File: src/rtl/cnn_seq_pkg.sv
// cnn_seq_pkg: shared state encoding and default geometry for the conv-layer sequencer and pool loader.
package cnn_seq_pkg;

    typedef enum logic [2:0] {
        S_IDLE,
        S_LOAD,
        S_GAP,
        S_RUN,
        S_DRAIN,
        S_DONE,
        S_ERR
    } state_e;

    localparam int DEF_IMG_H       = 35;
    localparam int DEF_IMG_W       = 35;
    localparam int DEF_DATA_W      = 16;
    localparam int DEF_ADDR_W      = 16;
    localparam int DEF_GAP_CYC     = 4;
    localparam int DEF_DRAIN_CYC   = 16;
    localparam int DEF_TIMEOUT_CYC = 65535;
    localparam int DEF_EXP_OUT     = 1089;
    localparam int PIX_N           = DEF_IMG_H * DEF_IMG_W;

endpackage

File: src/rtl/cnn_layer_seq_if.sv
// cnn_layer_seq_if: pixel stream in, Conv2D_1 image-buffer/enable bus out, layer feedback in.
interface cnn_layer_seq_if #(
    parameter int DATA_W = 16,
    parameter int ADDR_W = 16
);
    logic              s_valid;
    logic              s_ready;
    logic [DATA_W-1:0] s_data;
    logic              img_data_wr_en;
    logic [ADDR_W-1:0] img_data_addr;
    logic [DATA_W-1:0] img_data_in;
    logic              layer_enable;
    logic              img_data_rd_en;
    logic              pool_wr_en;

    modport master (
        input  s_valid, s_data, img_data_rd_en, pool_wr_en,
        output s_ready, img_data_wr_en, img_data_addr, img_data_in, layer_enable
    );

    modport slave (
        output s_valid, s_data, img_data_rd_en, pool_wr_en,
        input  s_ready, img_data_wr_en, img_data_addr, img_data_in, layer_enable
    );
endinterface

File: src/rtl/cnn_seq_addr_cnt.sv
// cnn_seq_addr_cnt: raster address counter with clear, enable and last-pixel flag; wraps to 0 after N-1.
module cnn_seq_addr_cnt
    import cnn_seq_pkg::*;
#(
    parameter int N      = PIX_N,
    parameter int ADDR_W = DEF_ADDR_W
) (
    input  logic              clk,
    input  logic              rst_n,
    input  logic              clr,
    input  logic              en,
    output logic [ADDR_W-1:0] addr,
    output logic              last
);
    logic [ADDR_W-1:0] addr_q, addr_d;

    assign last = addr_q == ADDR_W'(N - 1);
    assign addr = addr_q;

    always_comb addr_d = clr ? '0 : en ? (last ? '0 : addr_q + 1'b1) : addr_q;

    always_ff @(posedge clk or negedge rst_n) begin
        if (!rst_n) addr_q <= '0;
        else        addr_q <= addr_d;
    end
endmodule

File: src/rtl/cnn_layer_seq.sv
// cnn_layer_seq: loads a raster frame into Conv2D_1, runs the layer, detects completion and guards with a timeout.
// Define CNN_SEQ_OUTCNT_EN to build the pool-write output counter and err_outcnt check.
module cnn_layer_seq
    import cnn_seq_pkg::*;
#(
    parameter int IMG_H       = DEF_IMG_H,
    parameter int IMG_W       = DEF_IMG_W,
    parameter int DATA_W      = DEF_DATA_W,
    parameter int ADDR_W      = DEF_ADDR_W,
    parameter int GAP_CYC     = DEF_GAP_CYC,
    parameter int DRAIN_CYC   = DEF_DRAIN_CYC,
    parameter int TIMEOUT_CYC = DEF_TIMEOUT_CYC,
    parameter int EXP_OUT     = DEF_EXP_OUT
) (
    input  logic                   clk,
    input  logic                   rst_n,
    cnn_layer_seq_if.master        bus,
    input  logic                   abort,
    input  logic                   clear_err,
    output logic                   busy,
    output logic                   frame_done,
    output logic [15:0]            frame_cnt,
    output logic                   err_timeout,
    output logic                   err_outcnt
);
    localparam int N = IMG_H * IMG_W;

    state_e            state_q, state_d;
    logic [15:0]       cnt_q, cnt_d;
    logic [15:0]       frame_cnt_q, frame_cnt_d;
    logic              seen_hi_q, seen_hi_d;
    logic              rd_en_q;
    logic              wr_en_q, wr_en_d;
    logic              layer_en_q, layer_en_d;
    logic              err_tmo_q, err_tmo_d;
    logic [ADDR_W-1:0] addr_q, addr_d;
    logic [DATA_W-1:0] data_q, data_d;
    logic [ADDR_W-1:0] pix_addr;
    logic              pix_last;
    logic              accept, done, tmo;

    assign bus.s_ready        = state_q == S_IDLE || state_q == S_LOAD;
    assign bus.img_data_wr_en = wr_en_q;
    assign bus.img_data_addr  = addr_q;
    assign bus.img_data_in    = data_q;
    assign bus.layer_enable   = layer_en_q;
    assign busy               = state_q != S_IDLE;
    assign frame_done         = state_q == S_DONE;
    assign frame_cnt          = frame_cnt_q;
    assign err_timeout        = err_tmo_q;

    assign accept = bus.s_valid && bus.s_ready;
    // A fall only counts once this RUN has seen the layer go busy.
    assign done   = rd_en_q && !bus.img_data_rd_en && seen_hi_q;
    assign tmo    = cnt_q == 16'(TIMEOUT_CYC - 1);

    cnn_seq_addr_cnt #(.N(N), .ADDR_W(ADDR_W)) u_addr (
        .clk  (clk),
        .rst_n(rst_n),
        .clr  (abort),
        .en   (accept && !abort),
        .addr (pix_addr),
        .last (pix_last)
    );

    always_comb begin
        state_d   = state_q;
        cnt_d     = cnt_q + 16'd1;
        seen_hi_d = 1'b0;
        err_tmo_d = err_tmo_q && !clear_err;
        wr_en_d   = accept && !abort;
        addr_d    = accept ? pix_addr : addr_q;
        data_d    = accept ? bus.s_data : data_q;
        case (state_q)
            S_IDLE: begin
                cnt_d = '0;
                if (accept) state_d = pix_last ? S_GAP : S_LOAD;
            end
            S_LOAD: begin
                cnt_d = '0;
                if (accept && pix_last) state_d = S_GAP;
            end
            S_GAP: begin
                if (cnt_q == 16'(GAP_CYC)) begin
                    state_d = S_RUN;
                    cnt_d   = '0;
                end
            end
            S_RUN: begin
                seen_hi_d = seen_hi_q || bus.img_data_rd_en;
                if (done) begin
                    state_d = S_DRAIN;
                    cnt_d   = '0;
                end else if (tmo) begin
                    state_d   = S_ERR;
                    err_tmo_d = 1'b1;
                end
            end
            S_DRAIN: state_d = cnt_q == 16'(DRAIN_CYC) ? S_DONE : S_DRAIN;
            S_DONE:  state_d = S_IDLE;
            S_ERR:   state_d = clear_err ? S_IDLE : S_ERR;
            default: state_d = S_IDLE;
        endcase
        if (abort) begin
            state_d   = S_IDLE;
            cnt_d     = '0;
            seen_hi_d = 1'b0;
        end
        layer_en_d  = state_d == S_RUN;
        frame_cnt_d = frame_cnt_q + 16'(state_q == S_DRAIN && state_d == S_DONE);
    end

    always_ff @(posedge clk or negedge rst_n) begin
        if (!rst_n) begin
            state_q     <= S_IDLE;
            cnt_q       <= '0;
            frame_cnt_q <= '0;
            seen_hi_q   <= 1'b0;
            rd_en_q     <= 1'b0;
            wr_en_q     <= 1'b0;
            layer_en_q  <= 1'b0;
            err_tmo_q   <= 1'b0;
            addr_q      <= '0;
            data_q      <= '0;
        end else begin
            state_q     <= state_d;
            cnt_q       <= cnt_d;
            frame_cnt_q <= frame_cnt_d;
            seen_hi_q   <= seen_hi_d;
            rd_en_q     <= bus.img_data_rd_en;
            wr_en_q     <= wr_en_d;
            layer_en_q  <= layer_en_d;
            err_tmo_q   <= err_tmo_d;
            addr_q      <= addr_d;
            data_q      <= data_d;
        end
    end

`ifdef CNN_SEQ_OUTCNT_EN
    logic [15:0] out_cnt_q, out_cnt_d;
    logic        err_out_q, err_out_d;

    assign err_outcnt = err_out_q;

    always_comb begin
        out_cnt_d = (abort || (state_q == S_IDLE && accept)) ? '0 :
                    out_cnt_q + 16'((state_q == S_RUN || state_q == S_DRAIN) && bus.pool_wr_en);
        err_out_d = (state_q == S_DONE && !abort && out_cnt_q != 16'(EXP_OUT)) ||
                    (err_out_q && !clear_err);
    end

    always_ff @(posedge clk or negedge rst_n) begin
        if (!rst_n) begin
            out_cnt_q <= '0;
            err_out_q <= 1'b0;
        end else begin
            out_cnt_q <= out_cnt_d;
            err_out_q <= err_out_d;
        end
    end
`else
    logic unused_cfg;
    assign unused_cfg = bus.pool_wr_en ^ (EXP_OUT == 0);
    assign err_outcnt = 1'b0;
`endif
endmodule
File: src/flat_wrapper.sv
// flat-port wrapper written by rule: the top's interface ports become plain ports
module cnn_layer_seq_flat import cnn_seq_pkg::*;
#(
    parameter int IMG_H       = DEF_IMG_H,
    parameter int IMG_W       = DEF_IMG_W,
    parameter int DATA_W      = DEF_DATA_W,
    parameter int ADDR_W      = DEF_ADDR_W,
    parameter int GAP_CYC     = DEF_GAP_CYC,
    parameter int DRAIN_CYC   = DEF_DRAIN_CYC,
    parameter int TIMEOUT_CYC = DEF_TIMEOUT_CYC,
    parameter int EXP_OUT     = DEF_EXP_OUT
)
  (clk, rst_n, abort, clear_err, busy, frame_done, frame_cnt, err_timeout, err_outcnt, bus_s_valid, bus_s_data, bus_img_data_rd_en, bus_pool_wr_en, bus_s_ready, bus_img_data_wr_en, bus_img_data_addr, bus_img_data_in, bus_layer_enable);
  cnn_layer_seq_if #(.DATA_W(DATA_W), .ADDR_W(ADDR_W)) bus_i ();
  input  logic clk;
  input  logic rst_n;
  input  logic abort;
  input  logic clear_err;
  output logic busy;
  output logic frame_done;
  output logic [15:0] frame_cnt;
  output logic err_timeout;
  output logic err_outcnt;
  input wire logic [$bits(bus_i.s_valid)-1:0] bus_s_valid;
  input wire logic [$bits(bus_i.s_data)-1:0] bus_s_data;
  input wire logic [$bits(bus_i.img_data_rd_en)-1:0] bus_img_data_rd_en;
  input wire logic [$bits(bus_i.pool_wr_en)-1:0] bus_pool_wr_en;
  output wire logic [$bits(bus_i.s_ready)-1:0] bus_s_ready;
  output wire logic [$bits(bus_i.img_data_wr_en)-1:0] bus_img_data_wr_en;
  output wire logic [$bits(bus_i.img_data_addr)-1:0] bus_img_data_addr;
  output wire logic [$bits(bus_i.img_data_in)-1:0] bus_img_data_in;
  output wire logic [$bits(bus_i.layer_enable)-1:0] bus_layer_enable;
  assign bus_i.s_valid = bus_s_valid;
  assign bus_i.s_data = bus_s_data;
  assign bus_i.img_data_rd_en = bus_img_data_rd_en;
  assign bus_i.pool_wr_en = bus_pool_wr_en;
  assign bus_s_ready = bus_i.s_ready;
  assign bus_img_data_wr_en = bus_i.img_data_wr_en;
  assign bus_img_data_addr = bus_i.img_data_addr;
  assign bus_img_data_in = bus_i.img_data_in;
  assign bus_layer_enable = bus_i.layer_enable;
  cnn_layer_seq #(.IMG_H(IMG_H), .IMG_W(IMG_W), .DATA_W(DATA_W), .ADDR_W(ADDR_W), .GAP_CYC(GAP_CYC), .DRAIN_CYC(DRAIN_CYC), .TIMEOUT_CYC(TIMEOUT_CYC), .EXP_OUT(EXP_OUT)) u_core (.clk(clk), .rst_n(rst_n), .bus(bus_i), .abort(abort), .clear_err(clear_err), .busy(busy), .frame_done(frame_done), .frame_cnt(frame_cnt), .err_timeout(err_timeout), .err_outcnt(err_outcnt));
endmodule
File: config.mk
export PLATFORM = ihp-sg13g2
export DESIGN_NAME = cnn_layer_seq_flat
export DESIGN_NICKNAME = d
export VERILOG_FILES = /design/src/rtl/cnn_seq_pkg.sv /design/src/rtl/cnn_layer_seq_if.sv /design/src/rtl/cnn_seq_addr_cnt.sv /design/src/rtl/cnn_layer_seq.sv /design/src/flat_wrapper.sv
export SDC_FILE = /design/constraint.sdc
export NUM_CORES = 1
export LEC_CHECK = 0
export ABC_AREA = 1
export BUFFER_PORTS_ARGS = -buffer_cell sg13g2_buf_2
export CORE_ASPECT_RATIO = 0.5
export CORE_UTILIZATION = 51
export CTS_BUF_LIST = sg13g2_buf_8
export DETAILED_ROUTE_END_ITERATION = 8
export PLACE_DENSITY = 0.8
export SYNTH_ARGS = -nofsm -noshare
export SYNTH_HDL_FRONTEND = slang
export SYNTH_HIERARCHICAL = 1
export SYNTH_SLANG_ARGS = --single-unit
File: constraint.sdc
create_clock -name clk -period 2.4 [get_ports clk]
set_clock_uncertainty 0.15 [all_clocks]
set_input_delay 0.48 -clock clk [delete_from_list [all_inputs] [get_ports clk]]
set_output_delay 0.48 -clock clk [all_outputs]
set_load 0.01 [all_outputs]
==> metrics.cfg, run 1 <==
[routing]
wl_metal3_um=4930
finalWirelength_um=11800
num_vias=2932
wl_metal2_um=6830
dr_wl_metal4_um=76
drt_iter0_markers=101
drtAntennaViolNets=0
drc=0
wl_per_cell_um=22.7
first_pass_iters=4
avgViaCountPerCell=5.63

[finish]
drive_above_1_share=0.240
n_antenna_cell=0
area_delta_synth_final_pct=18.5
nets=538
seqCellArea_sq_um=4320
multi_input_area_sq_um=2550
layout.cells.non_filler=521
fill_cells=670

[place]
portBuffers=75
routabilityCongestion=0.483
post-place-ws_ns=0.0208
place_hpwl_um=9360
dpl.cell_count=492

[setup_path]
critical_path.cell_chain=nand2b_1 -> nor3_1 -> nand2_1 -> nand2b_1 -> inv_1 -> nor2b_1 -> nor3_2 -> nor2b_2 -> nand4_1 -> nor3_2 -> nand4_1 -> nor3_2 -> nand4_1 -> buf_2 -> nor3_2 -> nand3_1 -> nand2_1
path_depth=17
critPathSlowestCell=dfrbpq_2
rr_worst_depth=17
cp_top_family=simple AND/OR/NAND/NOR gates
critical_path_buf_inv_count=2
cp.required_ns=2.36
start_kind=flip-flop
cp_max_fo=5
critPathArrivalTime_ns=2.21
worstSetupPathType=flip-flop to flip-flop
cpPeakStageDelay_ns=0.21
cpMostUsedCell=nor3_2
cp-end-kind=flip-flop

[synthesis]
synth_top_area_frac=0.600
yosys.area.top_type=dfrbpq_1
synthTopCellsByCount=dfrbpq_1 (88), inv_1 (48), nor2_1 (48)
dominantRegCellSynth=dfrbpq_1
synth_fp_nets=417
synthCells=394
syn_area_sq_um=7190
synth.most_common_cell=dfrbpq_1
synth.distinct_cells=26
ys_ff_latch=88
syn_area_per_cell_sq_um=18.2
yosysSeqAreaShare=0.600
synthTopCellsByArea=dfrbpq_1 (60%), mux2_1 (8.1%), nor2_1 (4.8%)
yosysWarnings=5

[clock_network]
cts_buffers=17
cts_sinks=88
cts.path.max_buffers=2
path_clk_slew_ns=0.03
hold_buffers=0
cts_tree=built
cts_root_buf=buf_8
h-tree-depth=4
insertion_delay_ns=0.23

[pwr]
leakagePower_nw=344
p_total_w=0.00309
max-vdd-ir-drop_uv=4370
power_per_cell_area_nw_per_um2=362

[die]
core_sq_um=13300
start_util=0.541
io_pins=78
dieArea_sq_um=24100
tap_cells=0
num_rows=21
die_x_um=203
dieHeight_um=119

[timing]
fin_ws_ns=0.151
fmax_mhz=445
drv_slew=0
tightestPinTransition_ns=0.291
setup_viol=0
slew-limit-headroom=0.884
fin_crit_ns=2.25
whs_ns=0.141
final.period_utilization=0.937
drv_fanout=1
hold_viol=0
finalSetupTns_ns=0

[global_routing]
grt_max_degree=17
grt_pass1_wl_um=19300
track_usage=0.0694
grt_overflow_total=0
antenna_found_initial=0
grt_pass1_vias=3086

[run]
maxCapViolCount=0

[min_path]
hold_depth=1
hold_class=flip-flop to flip-flop

[outcome]
status=finished with violations
violations=fanout limit

[power by group]
part | switching (W) | internal (W) | total (W)
Combinational | 0.0000748 | 0.0000715 | 0.000146
Sequential | 0.0000221 | 0.00204 | 0.00206
Clock | 0.000353 | 0.000525 | 0.000878
Total | 0.000450 | 0.00264 | 0.00309
[final cells by class]
cell class / count / area share
sequential: 88 / 0.506
multi-input combinational: 249 / 0.299
timing repair buffer: 107 / 0.107
clock buffer: 17 / 0.0470
inverter: 51 / 0.0336
clock inverter: 8 / 0.00511
tie: 1 / 0.000851
[cells in the final DEF (no fill, tap or decap), types with 7 or more instances in the layout]
| master | netlist | layout |
|---|---|---|
| buf_2 | 0 | 77 |
| a21oi_1 | 20 | 20 |
| nand3_1 | 11 | 11 |
| nand2_1 | 38 | 38 |
| dfrbpq_1 | 88 | 85 |
| nor2b_1 | 9 | 9 |
| buf_8 | 0 | 17 |
| nor2_1 | 48 | 47 |
| nor3_1 | 32 | 32 |
| buf_1 | 5 | 30 |
| nor2_2 | 10 | 11 |
| inv_1 | 48 | 56 |
| mux2_1 | 32 | 32 |
| o21ai_1 | 7 | 7 |
[registers in the layout, summed over array words and instances, names as in the netlist]
name	flops
u_core/bus.img_data_addr	16
u_core/bus.img_data_in	16
u_core/cnt_q	16
u_core/frame_cnt	16
u_core/u_addr/addr	16
u_core/state_q	3
u_core/bus.img_data_wr_en	1
u_core/bus.layer_enable	1
u_core/err_timeout	1
u_core/rd_en_q	1
u_core/seen_hi_q	1
[metal layers]
metal / part of all wire / global-route usage
Metal5: 0.00017 / 0
Metal2: 0.58 / 0.182
Metal3: 0.42 / 0.106
Metal4: 0.0064 / 0
[cells by family after synthesis]
logic type | after synthesis | synth area share
and+or+nand+nor | 180 | 0.220
buffers and inverters | 56 | 0.0449
DFF | 88 | 0.600
AOI/OAI and AO/OA | 27 | 0.0341
xor gates and xnor gates | 10 | 0.0202
other | 1 | 0.00101
muxes | 32 | 0.0807
[timing repair]
| item | 4_1_cts | 5_1_grt |
|---|---|---|
| setup endpoints to repair | 0 | 3 |
| hold endpoints to repair | 0 | 0 |
| resized for setup | 0 | 4 |
| setup buffers | 0 | 4 |
[through the flow]
| step | utilization | instance area [sq um] |
|---|---|---|
| floorplan | - | 7190 |
| global placement | 0.605 | 8040 |
| detailed placement | 0.605 | 8040 |
| CTS | 0.638 | 8480 |
| global route | 0.641 | 8520 |
| finish | 0.641 | 8520 |
[worst paths after layout]
kind,start,end,slack (ns)
min,u_core/frame_cnt[12]$_DFF_PN0_,u_core/frame_cnt[12]$_DFF_PN0_,0.14
min in group asynchronous,rst_n,u_core/cnt_q[0]$_DFF_PN0_,0.33
min reg2reg,u_core/frame_cnt[12]$_DFF_PN0_,u_core/frame_cnt[12]$_DFF_PN0_,0.14
max reg2reg,u_core/u_addr/addr[0]$_DFFE_PN0P_,u_core/frame_cnt[15]$_DFF_PN0_,0.15
max,u_core/u_addr/addr[0]$_DFFE_PN0P_,u_core/frame_cnt[15]$_DFF_PN0_,0.15
max in group asynchronous,rst_n,u_core/frame_cnt[13]$_DFF_PN0_,1.22
[worst register-to-register path, stage by stage (launching register included)]
cell	delay, ns
dfrbpq_2	0.21
nand2b_1	0.10
nor3_1	0.04
nand2_1	0.04
nand2b_1	0.10
inv_1	0.04
nor2b_1	0.09
nor3_2	0.11
nor2b_2	0.13
nand4_1	0.17
nor3_2	0.13
nand4_1	0.17
nor3_2	0.15
nand4_1	0.13
buf_2	0.11
nor3_2	0.12
nand3_1	0.09
nand2_1	0.05
Note: power is estimated with default switching activity, not from simulation.
==> inputs of run 2 (changes only) <==
Settings changed: ABC_AREA 1 to unset.
==> run 2 against run 1 <==
- the run still ends with fanout limit unresolved
- power fell by 1.5%
- area after synthesis rose by 3.0%
- worst hold slack got worse by 0.011 ns
- via count fell by 0.55%
- count of clock-buffer cells in the layout did not move
- combinational power fell by 16%
- sequential share of layout area fell by 0.60 points
- critical path depth fell by 7
- final cell count fell by 7.7%
- global-route usage rose by 0.16 points
- critical path type unchanged
- highest routed layer is now Metal4
==> metrics.cfg, run 2 <==
[outcome]
violations=fanout limit
status=finished with violations

[synthesis]
synth_fp_nets=388  ; -7.0%
dominantRegCellSynth=dfrbpq_1
syn_area_per_cell_sq_um=20.3  ; +11%
ys_ff_latch=88  ; unchanged
yosysSeqAreaShare=0.582  ; -0.0175
synthTopCellsByArea=dfrbpq_1 (58%), mux2_1 (8.1%), xnor2_1 (4.7%)
synth_top_area_frac=0.582  ; -0.0175
synthCells=365  ; -7.4%
yosys.area.top_type=dfrbpq_1
synthTopCellsByCount=dfrbpq_1 (88), mux2_1 (33), nor2_1 (30)
yosysWarnings=5  ; unchanged
syn_area_sq_um=7410  ; +3.0%
synth.distinct_cells=35  ; +35%
synth.most_common_cell=dfrbpq_1

[global_routing]
grt_overflow_total=0  ; unchanged
track_usage=0.0711  ; +0.00163
grt_pass1_vias=3086  ; unchanged
grt_pass1_wl_um=19800  ; +2.8%
grt_max_degree=17  ; unchanged
antenna_found_initial=0  ; unchanged

[min_path]
hold_depth=1  ; unchanged
hold_class=flip-flop to flip-flop
hp-start=u_core/frame_cnt[15]$_DFF_PN0_

[timing]
final.period_utilization=0.775  ; -0.162
finalSetupTns_ns=0  ; unchanged
hold_viol=0  ; unchanged
slew-limit-headroom=0.829  ; -0.0547
fin_crit_ns=1.86  ; -0.389 ns
drv_slew=0  ; unchanged
drv_fanout=1  ; unchanged
rsz0062_at_grt=no
fmax_mhz=538  ; +21%
setup_viol=0  ; unchanged
tightestPinTransition_ns=0.428  ; +0.137 ns

[die]
num_rows=22  ; +4.8%
start_util=0.524  ; -0.0166
tap_cells=0  ; unchanged
io_pins=78  ; unchanged
core_sq_um=14100  ; +6.3%
dieHeight_um=120  ; +1.1%
die_x_um=205  ; +1.2%
dieArea_sq_um=24700  ; +2.3%

[clock_network]
cts_tree=built
postCtsSetupRepairBufs=0  ; unchanged
h-tree-depth=4  ; unchanged
cts_buffers=17  ; unchanged
cts.repair.resized=0  ; unchanged
cts_sinks=88  ; unchanged
path_clk_slew_ns=0.03  ; about the same
insertion_delay_ns=0.23  ; about the same
hold_buffers=0  ; unchanged
cts.path.max_buffers=2  ; unchanged
cts_root_buf=buf_8

[routing]
wl_per_cell_um=25.6  ; +13%
drt_iter0_markers=145  ; +44%
avgViaCountPerCell=6.06  ; +7.7%
finalWirelength_um=12300  ; +3.9%
wl_metal3_um=5080  ; +3.0%
num_vias=2916  ; -0.55%
drtAntennaViolNets=0  ; unchanged
wl_metal2_um=7030  ; +3.0%
first_pass_iters=4  ; unchanged
drc=0  ; unchanged
top_layer_used=Metal4
dr_wl_metal4_um=189  ; +150%

[finish]
layout.cells.non_filler=481  ; -7.7%
mostFrequentLayoutCells=dfrbpq_1 (88), buf_2 (77), mux2_1 (33), nor2_1 (30), buf_1 (28)
final_core_util=0.610  ; -0.0314
n_antenna_cell=0  ; unchanged
fill_cells=694  ; +3.6%
area_delta_synth_final_pct=16.3
nets=498  ; -7.4%
final_common_cell=dfrbpq_1
drive_above_1_share=0.212  ; -0.0279

[place]
dpl.cell_count=456  ; -7.3%
portBuffers=75  ; unchanged
routabilityCongestion=0.474  ; -1.9%
place_hpwl_um=9530  ; +1.8%

[setup_path]
critical_path.cell_chain=nor4_1 -> nand4_1 -> nor2b_1 -> nand3b_1 -> a21oi_1 -> or3_2 -> a21oi_2 -> buf_1 -> nand3_1 -> xnor2_1
cpPeakStageDelay_ns=0.29  ; +0.08 ns
critPathArrivalTime_ns=1.81  ; -0.40 ns
r2r-start=u_core/u_addr/addr[1]$_DFFE_PN0P_
cp-end-kind=flip-flop
start_kind=flip-flop
worstSetupPathType=flip-flop to flip-flop
cp.required_ns=2.35  ; about the same
rr_worst_depth=10  ; -7
crit_start=u_core/u_addr/addr[1]$_DFFE_PN0P_
critPathSlowestCell=nor4_1
cp_max_fo=7  ; +2
r2r_setup_slack_ns=0.54  ; +0.39 ns

[run]
maxCapViolCount=0  ; unchanged

[pwr]
max-vdd-ir-drop_uv=3070  ; -30%
power_per_cell_area_nw_per_um2=353  ; -2.5%
leakagePower_nw=399  ; +16%

==> run 2: cell count changes after synthesis, moves of 12 or more <==
cell     delta
nor2_1     -18
nor3_1     -25
and2_1     +12
xnor2_1    +18
nand2_1    -17
inv_1      -42
==> run 2: critical path, delay by kind of cell (launching register included) <==
family          cells  cell delay (ns)
compound gates      2             0.17
flops               1             0.22
xor+xnor            1             0.10
buf+inv             1             0.15
simple gates        6             0.93
==> run 2: cell type report <==
cell class,instances,area (sq um),area share
Clock buffer,17,401,0.0465
Clock inverter,8,43.5,0.00505
Inverter,6,32.7,0.00379
Multi-Input combinational cell,256,2920,0.339
Sequential cell,88,4310,0.500
Tie cell,1,7.26,0.000842
Timing Repair Buffer,105,902,0.105
==> run 2: kinds of logic after synthesis <==
group / after synthesis / share of synthesized area
simple gates: 158 / 0.205
flops: 88 / 0.582
xor+xnor: 36 / 0.0706
mux: 33 / 0.0808
compound gates: 29 / 0.0372
buf+inv: 20 / 0.0230
other cells: 1 / 0.000980
==> run 2: per-layer routing <==
metal   track usage  vias to the layer above
Metal5            0                        -
Metal4     0.000376                        0
Metal3        0.107                       41
Metal2        0.187                     1312
Metal1            -                     1563
==> run 2: final timing paths <==
path                                                            endpoint
worst min-delay path                      u_core/frame_cnt[15]$_DFF_PN0_
worst min register to register            u_core/frame_cnt[15]$_DFF_PN0_
max in group asynchronous       u_core/bus.img_data_addr[13]$_DFFE_PN0P_
worst max-delay path                      u_core/frame_cnt[10]$_DFF_PN0_
min in group asynchronous       u_core/bus.img_data_addr[15]$_DFFE_PN0P_
worst max register to register            u_core/frame_cnt[10]$_DFF_PN0_
==> run 2: metrics by stage <==
step                instance area [sq um]  total power (W)  setup WS [ns]  hold slack, ns
floorplan                            7410          0.00210          0.604           0.135
global placement                     8170          0.00217          0.544           0.120
detailed placement                   8170          0.00217          0.494           0.124
CTS                                  8610          0.00307          0.560           0.132
global route                         8610          0.00314          0.360           0.152
finish                               8610          0.00304          0.540           0.130
==> run 2: power by group <==
part           total [W]  internal (W)  switching, W
registers        0.00203       0.00202     0.0000135
clock network   0.000889      0.000525      0.000364
logic           0.000123     0.0000593     0.0000638
total            0.00304       0.00260      0.000441
==> inputs of run 3 (changes only) <==
Clock period 2.4 ns to 1.7 ns, I/O delays scaled along.
==> run 3 against run 2 <==
- the flow still finishes with violations (fanout limit)
- worst setup slack lost 0.46 ns
- first-iteration DRC count grew 19%
- final cell count grew 5.6%
- count of clock-buffer cells in the layout is the same
- maximum frequency grew 15%
- sequential power grew 41%
- critical path depth is the same
- combinational power grew 49%
- worst hold slack lost 0.065 ns
==> metrics.cfg, run 3 (same netlist as run 2, synthesis figures left out) <==
[finish]
mostFrequentLayoutCells=dfrbpq_1 (87), buf_2 (79), buf_1 (51), mux2_1 (33), nor2_1 (30)
fill_cells=695  ; +0.14%
seqCellArea_sq_um=4310  ; about the same
nets=525  ; +5.4%
drive_above_1_share=0.219  ; +0.00645
n_antenna_cell=0  ; unchanged
multi_input_area_sq_um=2950  ; +1.1%
final_common_cell=dfrbpq_1
area_delta_synth_final_pct=19.7
final_core_util=0.627  ; +0.0176

[clock_network]
cts_tree=built
hold_buffers=0  ; unchanged
path_clk_slew_ns=0.03  ; about the same
cts_buffers=17  ; unchanged
cts.path.max_buffers=2  ; unchanged
cts_sinks=88  ; unchanged
h-tree-depth=4  ; unchanged
insertion_delay_ns=0.23  ; about the same
cts_root_buf=buf_8

[routing]
avgViaCountPerCell=5.98  ; -1.3%
first_pass_iters=4  ; unchanged
drc=0  ; unchanged
finalWirelength_um=12400  ; +0.59%
drtAntennaViolNets=0  ; unchanged
drt_iter0_markers=172  ; +19%
wl_per_cell_um=24.4  ; -4.8%
num_vias=3040  ; +4.3%

[die]
io_pins=78  ; unchanged
dieArea_sq_um=24700  ; unchanged
dieHeight_um=120  ; unchanged
num_rows=22  ; unchanged
die_x_um=205  ; unchanged
core_sq_um=14100  ; unchanged
tap_cells=0  ; unchanged
start_util=0.524  ; unchanged

[timing]
drv_fanout=1  ; unchanged
final.period_utilization=0.953  ; +0.178
tightestPinTransition_ns=0.230  ; -0.198 ns
setup_viol=0  ; unchanged
fin_crit_ns=1.62  ; -0.239 ns
finalSetupTns_ns=0  ; unchanged
slew-limit-headroom=0.908  ; +0.0791
drv_slew=0  ; unchanged
fmax_mhz=617  ; +15%
rsz0062_at_grt=yes
hold_viol=0  ; unchanged

[setup_path]
cp.required_ns=1.65  ; -0.70 ns
cp-end-kind=flip-flop
critPathArrivalTime_ns=1.57  ; -0.24 ns
critPathSlowestCell=nor4_2
cp_top_family=simple AND/OR/NAND/NOR gates
cpMostUsedCell=nand4_1
start_kind=flip-flop
cpPeakStageDelay_ns=0.20  ; -0.09 ns
critical_path.cell_chain=nor4_2 -> nand4_1 -> nor2b_1 -> nand3b_1 -> a21oi_1 -> or3_2 -> a21oi_2 -> buf_2 -> nand4_1 -> xnor2_1
worstSetupPathType=flip-flop to flip-flop
cp_max_fo=8  ; +1
critical_path_buf_inv_count=1  ; unchanged

[pwr]
p_total_w=0.00429  ; +41%
leakagePower_nw=383  ; -4.0%
power_per_cell_area_nw_per_um2=484  ; +37%
max-vdd-ir-drop_uv=8450  ; +180%

[global_routing]
grt_pass1_vias=3080  ; -0.19%
antenna_found_initial=0  ; unchanged
grt_overflow_total=0  ; unchanged
grt_pass1_wl_um=19600  ; -1.0%
grt_max_degree=17  ; unchanged
track_usage=0.0691  ; -0.00197

[outcome]
status=finished with violations
violations=fanout limit

[place]
routabilityCongestion=0.456  ; -3.8%
portBuffers=75  ; unchanged
place_hpwl_um=9580  ; +0.60%

[run]
maxCapViolCount=0  ; unchanged

[min_path]
hold_class=input port to flip-flop

[run 3: metal layers]
layer / routed length [um] / GRT usage
Metal3: 4960 / 0.0995
Metal5: 0 / 0
Metal4: 290 / 0
Metal2: 7120 / 0.188
[run 3: power by group]
group | switching [W] | internal, W | total, W
Combinational | 0.0000928 | 0.0000904 | 0.000183
Sequential | 0.0000169 | 0.00285 | 0.00286
Clock | 0.000504 | 0.000741 | 0.00125
[run 3: timing repair]
item                                    in CTS  in global routing
endpoints found under the setup margin       6                 20
pin swaps                                    0                  8
setup buffers                                0                  6
resized for setup                            1                  6
hold endpoints to repair                     0                  0
[run 3: worst reg2reg max path: stages, from the launching register on]
cell and delay [ns]:
dfrbpq_2 0.18, nor4_2 0.20, nand4_1 0.15, nor2b_1 0.12, nand3b_1 0.12, a21oi_1 0.09
or3_2 0.12, a21oi_2 0.08, buf_2 0.12, nand4_1 0.06, xnor2_1 0.10
[run 3: area by class of cell]
class                   instances  share of cell area
clock inverters                 8             0.00491
clock buffers                  17              0.0452
repair buffers                132               0.126
flip-flops and latches         88               0.487
tie cells                       1            0.000819
multi-input cells             256               0.333
inverters                       6             0.00368
[run 3: through the flow]
step | area [sq um] | std cells | setup slack [ns] | hold slack, ns
global route | 8860 | 508 | -0.0397 | 0.0469
floorplan | 7410 | 365 | 0.0420 | 0.135
detailed placement | 8330 | 477 | 0.00466 | 0.132
CTS | 8790 | 502 | 0.0414 | 0.0570
global placement | 8330 | 477 | 0.0686 | 0.125
finish | 8860 | 508 | 0.0791 | 0.0648
[run 3: worst paths after layout]
kind                                                         from                            endpoint  slack (ns)  cells after the start
max in group asynchronous                                   rst_n          u_core/cnt_q[11]$_DFF_PN0_        0.77                      3
worst min-delay path                           bus_img_data_rd_en            u_core/rd_en_q$_DFF_PN0_        0.06                      1
worst max-delay path            u_core/u_addr/addr[4]$_DFFE_PN0P_      u_core/frame_cnt[14]$_DFF_PN0_        0.08                     10
min in group asynchronous                                   rst_n  u_core/u_addr/addr[15]$_DFFE_PN0P_        0.20                      1
worst min register to register     u_core/frame_cnt[15]$_DFF_PN0_      u_core/frame_cnt[15]$_DFF_PN0_        0.13                      1
worst max register to register  u_core/u_addr/addr[4]$_DFFE_PN0P_      u_core/frame_cnt[14]$_DFF_PN0_        0.08                     10
